## src/rtl/text_ram_arbiter.sv

```systemverilog
// Single-port text RAM arbiter: display fetcher (fixed priority) vs line-edit engine.
// Optional starvation guard for the editor is built when TEXT_ARB_STARVE_GUARD_EN is defined.

`ifndef TEXT_RAM_LINE_WIDTH
`define TEXT_RAM_LINE_WIDTH 128
`endif

module text_ram_arbiter #(
  parameter int ADDR_W       = 8,
  parameter int DATA_W       = `TEXT_RAM_LINE_WIDTH,
  parameter int READ_LATENCY = 2,
  parameter int STARVE_MAX   = 4
) (
  input  logic              clk,
  input  logic              rst_n,
  input  logic              disp_req,
  input  logic [ADDR_W-1:0] disp_addr,
  output logic              disp_gnt,
  output logic              disp_rvalid,
  output logic [DATA_W-1:0] disp_rdata,
  input  logic              ed_req,
  input  logic              ed_wren,
  input  logic [ADDR_W-1:0] ed_addr,
  input  logic [DATA_W-1:0] ed_wdata,
  output logic              ed_gnt,
  output logic              ed_rvalid,
  output logic [DATA_W-1:0] ed_rdata,
  output logic [ADDR_W-1:0] ram_addr,
  output logic              ram_wren,
  output logic [DATA_W-1:0] ram_wdata,
  input  logic [DATA_W-1:0] ram_rdata,
  output logic              dbg_state
);

  localparam int DEPTH = 1 + READ_LATENCY;

  typedef enum logic {
    PRI_DISP = 1'b0,
    PRI_EDIT = 1'b1
  } arb_state_t;

  arb_state_t state;
  logic       edit_first;

  // Handshake: a requester holds req and payload; gnt is a same-cycle accept pulse,
  // and the RAM sees the accepted access on the following cycle.
  assign disp_gnt = rst_n & disp_req & ~edit_first;
  assign ed_gnt   = rst_n & ed_req & (edit_first | ~disp_req);

`ifdef TEXT_ARB_STARVE_GUARD_EN
  logic [3:0] starve_cnt;

  always_ff @(posedge clk or negedge rst_n) begin
    if (!rst_n) begin
      state      <= PRI_DISP;
      starve_cnt <= 4'd0;
    end else if (ed_gnt || !ed_req) begin
      state      <= PRI_DISP;
      starve_cnt <= 4'd0;
    end else if (disp_gnt) begin
      // Counter clears when priority flips, so it never wraps.
      if (starve_cnt + 4'd1 >= 4'(STARVE_MAX)) begin
        state      <= PRI_EDIT;
        starve_cnt <= 4'd0;
      end else begin
        starve_cnt <= starve_cnt + 4'd1;
      end
    end
  end

  assign edit_first = (state == PRI_EDIT) & ed_req;
`else
  assign state      = PRI_DISP;
  assign edit_first = 1'b0;
`endif

  assign dbg_state = state;

  always_ff @(posedge clk or negedge rst_n) begin
    if (!rst_n) begin
      ram_addr  <= '0;
      ram_wren  <= 1'b0;
      ram_wdata <= '0;
    end else begin
      ram_wren <= ed_gnt & ed_wren;
      if (disp_gnt) begin
        ram_addr <= disp_addr;
      end else if (ed_gnt) begin
        ram_addr  <= ed_addr;
        ram_wdata <= ed_wdata;
      end
    end
  end

  // Read tags: bit 0 enters with the grant, the top bit lines up with ram_rdata.
  logic [DEPTH-1:0] tag_v;
  logic [DEPTH-1:0] tag_o;

  always_ff @(posedge clk or negedge rst_n) begin
    if (!rst_n) begin
      tag_v <= '0;
      tag_o <= '0;
    end else begin
      tag_v <= {tag_v[DEPTH-2:0], disp_gnt | (ed_gnt & ~ed_wren)};
      tag_o <= {tag_o[DEPTH-2:0], ed_gnt};
    end
  end

  assign disp_rvalid = tag_v[DEPTH-1] & ~tag_o[DEPTH-1];
  assign ed_rvalid   = tag_v[DEPTH-1] &  tag_o[DEPTH-1];
  assign disp_rdata  = ram_rdata;
  assign ed_rdata    = ram_rdata;

endmodule

```

## config.mk

```make
export PLATFORM = asap7
export DESIGN_NAME = text_ram_arbiter
export DESIGN_NICKNAME = d
export VERILOG_FILES = /design/src/rtl/text_ram_arbiter.sv
export SDC_FILE = /design/constraint.sdc
export NUM_CORES = 1
export LEC_CHECK = 0
export BUFFER_PORTS_ARGS = -buffer_cell BUFx2_ASAP7_75t_R
export CAP_MARGIN = 20
export CORE_AREA = 1 1 21.9 22.1
export CORNER = BC
export CTS_CLUSTER_DIAMETER = 10
export DETAILED_ROUTE_END_ITERATION = 7
export DIE_AREA = 0 0 22.9 23.1
export PLACE_DENSITY = 0.55
export RECOVER_POWER = 100
export SETUP_SLACK_MARGIN = 10.0
export SYNTH_ARGS = -nofsm -noshare
export SYNTH_HDL_FRONTEND = slang
export SYNTH_SLANG_ARGS = --single-unit
```

## constraint.sdc

```tcl
# times in ps, capacitances in fF
create_clock -name clk -period 160 [get_ports clk]
set_clock_uncertainty 5 [all_clocks]
set_input_delay 8 -clock clk [delete_from_list [all_inputs] [get_ports clk]]
set_output_delay 8 -clock clk [all_outputs]
set_load 1 [all_outputs]
```

# Word level (Yosys, flattened, before mapping)
# Cells that the tools add are included.
# W data, S select, Z words.
dict set report totals {
  mem_bits_rw 0
  memories 0
  out_inout_bits 398
  wordCells 21
  latchBits 0
  register_bits 143
  rom_bits 0
}
dict set report op_classes {
  n_eq_ne 0
  n_shift 0
  n_div 0
  reduce_logical 2
  order_cmp 0
  muxes 2
  multipliers 0
  bitwise_logic 12
  add_sub_neg 0
}
# op n
set op_table {}
lappend op_table {{$mux W8} 2}
lappend op_table {{$and A1 B1 Y1} 7}
lappend op_table {{$not A1 Y1} 4}
lappend op_table {{$reduce_and A2 Y1} 1}
lappend op_table {{$reduce_bool A2 Y1} 1}
lappend op_table {{$or A1 B1 Y1} 1}

# Longest topological paths before layout
# Gate-level depths: netlist of run 1.
dict set report logic_depth {
  depth_word 4
  mapped_depth 7
  mapped_depth_nobuf 4
}

# Worst setup path before layout of run 1
# OpenSTA, ideal clock, no wires.
dict set report synth_timing {
  path_kind {input -> register}
  start {input disp_req}
  end {register ram_wdata[73]}
  arrival_ps 108.3
  setup_slack_ps 31.9
  path_stages 6
  setup_time_ps 14.8
  t_required_ps 140.2
  cell_sequence {BUFx3 -> INVx2 -> BUFx3 -> BUFx3 -> AND4x1 -> AO21x1}
}
dict set report synth_between {
  elab_chain_cells 3
  elab_cells_between_ends 5
  cone_classes {bitwise: 4; reduce/logical: 1}
}
# item line_no
set synth_rtl {}
lappend synth_rtl {{from (decl)} 16} ;# input logic disp_req,
lappend synth_rtl {{$and A1 B1 Y1 / $not A1 Y1 (equally long branches)} {47, 48}}
lappend synth_rtl {{$not A1 Y1 (no line) / $and A1 B1 Y1 (equally long branches)} --}
lappend synth_rtl {{$reduce_and A2 Y1 (no line) (*)} --}
lappend synth_rtl {{to (signal assigned)} 90} ;# ram_wdata <= ed_wdata;
lappend synth_rtl {{to (decl)} 30} ;# output logic [DATA_W-1:0] ram_wdata,
# Mark *: on every way between the ends. The rest lies on a longest branch, timed or not.
# A chain may end at the register's enable or synchronous reset.

# Worst setup path in the final report of run 1
dict set report layout_timing {
  start {register tag_v[2]}
  end {output disp_rvalid}
}
dict set report layout_between {
  elab_chain_cells 1
}
# item line_no
set layout_rtl {}
lappend layout_rtl {{from (decl)} 96} ;# logic [DEPTH-1:0] tag_v;
lappend layout_rtl {{from (signal assigned)} 104} ;# tag_v <= {tag_v[DEPTH-2:0], disp_gnt | (ed_gnt & ~ed_wren)};
lappend layout_rtl {{$and A1 B1 Y1} 109} ;# assign disp_rvalid = tag_v[DEPTH-1] & ~tag_o[DEPTH-1];
lappend layout_rtl {{to (decl)} 19} ;# output logic disp_rvalid,
# No other way between the ends.

==> metrics.txt, run 1 <==
run status=complete, but fails checks; failing checks=hold timing; most area-hungry cell type in the Yosys netlist=DFFASRHQNx1; pre-CTS setup slack=15.1 ps; number of global-route vias before repair=8942; RSZ-0062 raised after global routing=true; Detailed Route Iter0 Violations=204; sw frac=29.7%; port bufs=289; Die Y=23.1 µm; final setup fails=0; Final Hold Violating Endpoints=30; die area=529 µm²; DP HPWL=2440 µm; MaxCap Viol Count=0; ys async rst share=100%; r2r worst-path depth=6; startpoint types=register; largest fanout on the critical path=2; CP Class=register to output pin; Crit path arrival time=146 ps; worst hold path depth=5; share of cells above drive strength 1=57.9%; Routed Antenna Nets=0; GR Overflow Total=0; GRT Total Usage=7.41%; vias per inst=6.08; sequential fraction of design power=34.1%; final WL=3780 µm; worst hold slack=-12.4 ps; Clock Sinks=143; Final WS setup=0.753 ps; most numerous cell in the Yosys netlist=BUFx2; combinational share of power=32.8%; DRC errors left=0; GR peak layer=M2; clock period minus worst slack=159 ps; Gate Count Post-Synth=896; Post-Syn Area=112 µm²; cell leakage power=86.8 nW; setup_tns=0 ps; Initial Util=25.9%; min-delay src=ed_wdata[89]; clk slew on worst S/H paths=13 ps; nets@finish=1936; peak supply drop=0.00760 V; Worst EP required=147 ps; Hold Crit Class=input port to register; core area=433 µm²; largest net degree at the start of global routing=41; area grow syn2layout=55.2%; reg2reg end=ram_addr[5]; fin. max-slew vios=0; Slew headroom=73.6%; M2 Resource Use GR=14.0%; M3 Use GR=12.5%; R2R Setup Slk=9 ps; final period utilization=99.5%; Clock power frac=33.1%; Synth Flop Type=DFFASRHQNx1; Psw=1.23 mW; clk buf depth=2; #FFs+latches synth=143; Distinct cells, synth=19; crit end category=output pin; CTS tree=built; via count=11.1k; DRT Pass-1 Iters=4; critical register-to-register path startpoint=ram_addr[5]; H-tree depth=4; worst skew pair latency=64 ps; Pwr Density=23900 nW/µm²; WL/cell=2.07 µm; M4 Usage GRT=3.96%; Num CTS Buffers=17; antenna cells=0; mean area per synthesized cell=0.125 µm²; WHS Endpoint=ram_wdata[89]; top cells by instance count after synthesis=BUFx2, INVx1, DFFASRHQNx1; sequential cell area fraction in the yosys report=48.4%; Final Wtd Congestion=0.560; # IOs=675; Std-Cell Rows=77; Chip Width=22.9 µm; CTS root buf=BUFx4; synth top area cells=DFFASRHQNx1, BUFx2, AND4x1, AO21x1, INVx1; first-pass GRT wire length=4890 µm; worst-margin pin slew=84.5 ps; Internal Power=2.92 mW; Max Clk Rate=6.28 GHz; Yosys top cell area share=48.4%; YS warnings=1
## layout by cell type (no fill, tap or decap)
| cell | instances |
|---|---|
| BUFx2 | 784 |
| TIEHIx1 | 143 |
| NAND2x1 | 9 |
| OR4x1 | 11 |
| BUFx12 | 3 |
| OA211x2 | 8 |
| DFFASRHQNx1 | 143 |
| BUFx4 | 2 |
| AND2x2 | 2 |
| TIELOx1 | 1 |
| INVx1 | 144 |
| OA21x2 | 4 |
| OR3x2 | 1 |
| INVx2 | 3 |
| INVx3 | 6 |
| BUFx3 | 118 |
| INVx5 | 4 |
| BUFx6f | 15 |
| AND4x1 | 125 |
| OAI21x1 | 1 |
| INVx4 | 1 |
| BUFx8 | 1 |
| AO21x1 | 125 |
| NOR2x1 | 2 |
| BUFx10 | 16 |
## logic make-up after synthesis
logic type	share of synthesized area, %
buffers and inverters	27.0
and+or+nand+nor	13.5
DFF	48.4
AOI/OAI and AO/OA	11.1
other	0.0781
## sequential cells by signal (all words and copies together) (netlist names)
signal / cells
ram_wren: 1
ram_addr: 8
tag_v: 3
tag_o: 3
ram_wdata: 128
## metal layers
metal / routed length [µm] / vias to the layer above
M1: - / 4035
M2: 1100 / 5568
M3: 1680 / 808
M4: 461 / 519
M5: 420 / 153
M6: 109 / 12
M7: 3 / -
## worst max-delay path by stage
stage / start / to / slack [ps] / depth (start not counted)
global route: tag_v[2] / disp_rvalid / -9 / 3
global placement: ed_req / ram_wdata[66] / 13 / 5
finish: tag_v[2] / disp_rvalid / 0.8 / 3
CTS: tag_v[2] / disp_rvalid / -5 / 3
floorplan: disp_req / ram_wdata[73] / 32 / 6
detailed placement: ed_req / ram_wdata[26] / 15 / 6
## through the flow
step | power [mW] | instance area (µm²) | utilization (%) | instances
final | 4.15 | 174 | 40.1 | 1826
after global routing | 4.29 | 174 | 40.1 | 1826
after detailed placement | 2.37 | 124 | 28.7 | 1204
after global placement | 2.37 | 124 | 28.7 | 1204
after CTS | 3.90 | 148 | 34.3 | 1492
after floorplan | 2.10 | 118 | - | 1038
## critical path: stages (launching register included)
cell,delay [ps]
DFFASRHQNx1,45
INVx1,9
AND2x2,15
BUFx3,12
## timing repair
item / in CTS / in global routing
pin swaps: 1 / 0
resized for setup: 8 / 86
endpoints found under the setup margin: 11 / 123
setup buffers: 6 / 29
hold buffers: 250 / 306
hold endpoints to repair: 282 / 134
## power by group through the flow
stage / Combinational [mW] / Clock [mW] / Sequential [mW]
after global routing: 1.42 / 1.44 / 1.42
after CTS: 1.09 / 1.40 / 1.42
after floorplan: 0.668 / 0 / 1.43
after detailed placement: 0.934 / 0 / 1.44
after global placement: 0.934 / 0 / 1.44
final: 1.36 / 1.37 / 1.42
## final cells by class
class	count	area [µm²]
Sequential cell	143	54.2
Clock inverter	11	0.933
Inverter	147	6.47
Timing Repair Buffer	918	69.8
Fill cell	1897	259
Tap cell	154	4.49
Clock buffer	21	4.24
Multi-Input combinational cell	288	27.5
Tie cell	144	6.30
(Power assumes the default switching activity.)
==> run 2: changes to the inputs <==
CORE_AREA = 1 1 22.2 22.4   (was 1 1 21.9 22.1)
DIE_AREA = 0 0 23.2 23.4   (was 0 0 22.9 23.1)
PLACE_DENSITY = 0.54   (was 0.55)
==> metrics.txt, run 2 (same netlist as run 1, synthesis figures left out) <==
Max Clk Rate=6.26 GHz; share of cells above drive strength 1=58.3%; final period utilization=99.9%; clock period minus worst slack=160 ps; Pwr Density=24100 nW/µm²; DP HPWL=2460 µm; Max stage delay on crit path=28 ps; Final WS setup=0.240 ps; min-delay src=ed_wdata[1]; WL/cell=1.99 µm; commonest non-fill, non-tap cell in the layout=BUFx2; max reg flops=128; Chip Width=23.2 µm; failing checks=hold timing; CP max-delay cell=BUFx10; final setup fails=0; M3 Routed Length=1570 µm; Hold Crit Class=input port to register; Final Hold Violating Endpoints=15; M4 Wirelength=446 µm; port bufs=289; most frequent cells in the layout=BUFx2, INVx1, DFFASRHQNx1, TIEHIx1; run status=complete, but fails checks; worst hold path depth=6; DRT Pass-1 Iters=4; clk slew on worst S/H paths=12 ps; via count=11.0k; fin. max-slew vios=0; CTS root buf=BUFx4; Most flops, register=ram_wdata; critical path, cell by cell=BUFx4 > BUFx2 > BUFx2 > BUFx2 > BUFx2 > BUFx2 > BUFx10 > AND4x1 > BUFx2 > AO21x1; Final Wtd Congestion=0.557; cell leakage power=87.3 nW; die area=543 µm²; clk buf depth=2; area grow syn2layout=55.7%; core area=446 µm²; GR Overflow Total=0; antenna cells=0; CP Class=input port to register; DRC errors left=0; crit end category=register; RSZ-0062 raised after global routing=true; critical register-to-register path startpoint=ram_addr[3]; final WL=3670 µm; r2r worst-path depth=5; Design Power=4.21 mW; vias per inst=5.96; Die Y=23.4 µm; largest fanout on the critical path=29; WHS Endpoint=ram_wdata[1]; Initial Util=25.1%; Detailed Route Iter0 Violations=225; pre-CTS setup slack=20.2 ps; MaxCap Viol Count=0; peak supply drop=0.0117 V; Slew headroom=78.6%; wl on M2=1120 µm; Buf/Inv on CP=8; Routed Antenna Nets=0; # IOs=675; delay-heaviest family, CP=buffers and inverters; nets@finish=1950; Top Registers=ram_wdata x128, ram_addr x8; H-tree depth=4; startpoint types=input port; setup_tns=0 ps; Worst EP required=201 ps; Num CTS Buffers=17; Util after Layout=39.1%; largest net degree at the start of global routing=31; R2R Setup Slk=26 ps; worst hold slack=-2.80 ps; number of global-route vias before repair=9015; first-pass GRT wire length=5030 µm; GRT Total Usage=7.44%; Crit path arrival time=200 ps; CTS tree=built; worst skew pair latency=63 ps; worst-margin pin slew=68.3 ps; Std-Cell Rows=78; Clock Sinks=143; reg2reg end=ram_addr[3]; CP most frequent cell=BUFx2
-- run 2: cell types whose count changed in the layout (fill, tap and decap cells not counted), sizes merged --
cell	previous run	this run
BUF	939	959
INV	158	150
-- run 2: per-stage QoR --
stage	area (µm²)	cells
2_1_floorplan	118	1038
3_3_place_gp	125	1216
3_5_place_dp	125	1216
4_1_cts	149	1502
5_1_grt	174	1840
6_report	174	1840
-- run 2: how the worst max path moves through the flow --
| stage | start | depth (start not counted) | slack, ps | endpoint |
|---|---|---|---|---|
| final | rst_n | 10 | 0.2 | ram_wdata[103] |
| after global routing | tag_v[2] | 3 | -6 | disp_rvalid |
| after CTS | tag_v[2] | 3 | -2 | disp_rvalid |
| after detailed placement | disp_req | 5 | 20 | ram_wdata[34] |
| after global placement | disp_req | 5 | 20 | ram_wdata[34] |
| after floorplan | disp_req | 6 | 32 | ram_wdata[73] |
-- run 2: final cells by class --
type | count | area [µm²]
tap | 156 | 4.55
timing repair buffer | 932 | 70.2
clock buffer | 27 | 4.93
multi-input combinational | 288 | 27.5
sequential | 143 | 54.2
fill | 2103 | 271
inverter | 147 | 6.52
tie | 144 | 6.30
clock inverter | 3 | 0.248
-- run 2: power breakdown --
| group | switching, mW | internal (mW) | leakage [nW] | total, mW |
|---|---|---|---|---|
| sequential | 0.0679 | 1.35 | 16.3 | 1.42 |
| combinational | 0.588 | 0.825 | 66.3 | 1.41 |
| clock | 0.534 | 0.849 | 4.73 | 1.38 |
-- run 2: metal layers --
layer | global-route usage (%) | up-vias
M1 | - | 4061
M2 | 14.2 | 5448
M3 | 12.3 | 773
M4 | 3.92 | 527
M5 | 5.71 | 156
M6 | 2.26 | 8
M7 | 0 | -
-- run 2: worst reg2reg max path: cells and delay by family (launching register included) --
kind | cells | stage delay [ps]
AOI/OAI and AO/OA | 1 | 21
buffers and inverters | 3 | 43
DFF | 1 | 44
and+or+nand+nor | 1 | 9
-- run 2: what timing repair did --
action | CTS | global route
pin swaps | 1 | 1
endpoints found under the setup margin | 9 | 75
setup buffers | 5 | 31
hold endpoints to repair | 282 | 96
hold buffers | 251 | 307
resized for setup | 6 | 55
gates cloned | 0 | 0
==> run 3: changes to the inputs <==
CORE_AREA = 1 1 22.3 22.5   (was 1 1 22.2 22.4)
DIE_AREA = 0 0 23.3 23.5   (was 0 0 23.2 23.4)
PLACE_DENSITY = 0.53   (was 0.54)
==> metrics.txt, run 3 (same netlist as run 1, synthesis figures left out) <==
worst-margin pin slew=117 ps; Psw=1.24 mW; nets@finish=1882; CTS tree=built; Final Wtd Congestion=0.540; Internal Power=3.25 mW; Worst EP required=207 ps; area grow syn2layout=52.1%; largest fanout on the critical path=36; Max stage delay on crit path=57 ps; share of cells above drive strength 1=56.3%; clock period minus worst slack=153 ps; area of the multi-input gates=27.5 µm²; Pwr Density=26300 nW/µm²; Slew headroom=63.5%; DP HPWL=2530 µm; WL/cell=2.05 µm; Design Power=4.48 mW; Hold Crit Class=input port to register; sw frac=27.6%; clk slew on worst S/H paths=10 ps; worst skew pair latency=60 ps; core area=453 µm²; CP max-delay cell=OAI21x1; MaxCap Viol Count=0; final period utilization=95.7%; DRC errors left=0; Post-Layout Cell Count=1774; Detailed Route Iter0 Violations=161; number of global-route vias before repair=9124; RSZ-0062 raised after global routing=true; Final Hold Violating Endpoints=0; Initial Util=24.7%; Routed Antenna Nets=0; Chip Width=23.3 µm; number of fillers in the final layout=2160; GRT Total Usage=7.39%; fin. max-slew vios=0; startpoint types=input port; Clock power frac=39.2%; Storage cell area=54.2 µm²; most frequent cells in the layout=BUFx2, INVx1, DFFASRHQNx1, TIEHIx1; crit end category=register; run status=finished clean; peak supply drop=0.0108 V; # IOs=675; CP Class=input port to register; critical path, cell by cell=BUFx2 > BUFx2 > OAI21x1 > NAND2x1 > OA211x2 > BUFx2 > BUFx2; via count=10.6k; Clock Sinks=143; cell leakage power=84.9 nW; Num CTS Buffers=17; Crit path arrival time=200 ps; max reg flops=128; first-pass GRT wire length=4990 µm; H-tree depth=4; port bufs=289; CP most frequent cell=BUFx2; Cells after DPL=1212; combinational share of power=29.1%; die area=548 µm²; setup_tns=0 ps; vias per inst=5.99; DRT Pass-1 Iters=4; Die Y=23.5 µm; Max Clk Rate=6.53 GHz; antenna cells=0; final setup fails=0; GR Overflow Total=0; largest net degree at the start of global routing=37; Top Registers=ram_wdata x128, ram_addr x8; final WL=3630 µm; CTS root buf=BUFx8; commonest non-fill, non-tap cell in the layout=BUFx2; clk buf depth=2; Most flops, register=ram_wdata; sequential fraction of design power=31.7%; Std-Cell Rows=79
==> run 3: path summary, 6_finish.rpt <==
kind | from | endpoint | slack, ps | cells past startpoint
worst max-delay path | ed_req | ram_addr[7] | 7 | 7
worst min-delay path | ed_wdata[76] | ram_wdata[76] | 1 | 6
worst max register to register | ram_addr[6] | ram_addr[6] | 29 | 5
worst min register to register | tag_v[1] | tag_v[2] | 23 | 1
max in group asynchronous | rst_n | ram_wdata[60] | 80 | 5
min in group asynchronous | rst_n | ram_wdata[30] | 7 | 4
==> run 3: power by group through the flow <==
stage / Sequential, mW / Combinational (mW) / Clock, mW
after global routing: 1.43 / 1.38 / 1.83
after CTS: 1.42 / 1.14 / 1.79
after floorplan: 1.43 / 0.668 / 0
after global placement: 1.44 / 0.945 / 0
final: 1.42 / 1.31 / 1.76
after detailed placement: 1.44 / 0.947 / 0
==> run 3: worst max-delay path, delay by kind of cell <==
kind                   cells  cell delay, ps
AO/OA/AOI/OAI              2              86
buffers and inverters      4              78
AND/OR/NAND/NOR            1              10
==> run 3: repair_timing <==
item                                    CTS  global route
endpoints found under the hold margin   280           216
gates resized for setup                   2             1
endpoints found under the setup margin    3             4
setup buffers                             3             1
pin swaps                                 0             0
hold buffers                            251           277
==> run 3: final cells by class <==
type | instances | area share (%)
inverters | 147 | 3.78
clock buffers | 26 | 3.83
flip-flops and latches | 143 | 31.8
well taps | 158 | 2.70
repair buffers | 864 | 37.8
tie cells | 144 | 3.70
clock inverters | 4 | 0.188
multi-input cells | 288 | 16.1
==> run 3: metrics by stage <==
stage	instance area (µm²)	util, %	hold WS, ps	worst slack [ps]
2_1_floorplan	118	-	-13.9	31.9
3_3_place_gp	125	27.7	11.0	9.57
3_5_place_dp	125	27.7	11.0	9.13
4_1_cts	151	33.3	-51.9	3.57
5_1_grt	170	37.6	-0.532	0.0334
6_report	170	37.6	1.32	6.90
==> run 3: layer usage <==
| layer | wire [µm] | up-vias | global-route usage (%) |
|---|---|---|---|
| M1 | - | 3925 | - |
| M2 | 1100 | 5361 | 13.5 |
| M3 | 1570 | 662 | 12.8 |
| M4 | 430 | 530 | 4.02 |
| M5 | 420 | 134 | 5.42 |
| M6 | 108 | 8 | 2.29 |
| M7 | 0 | - | 0 |
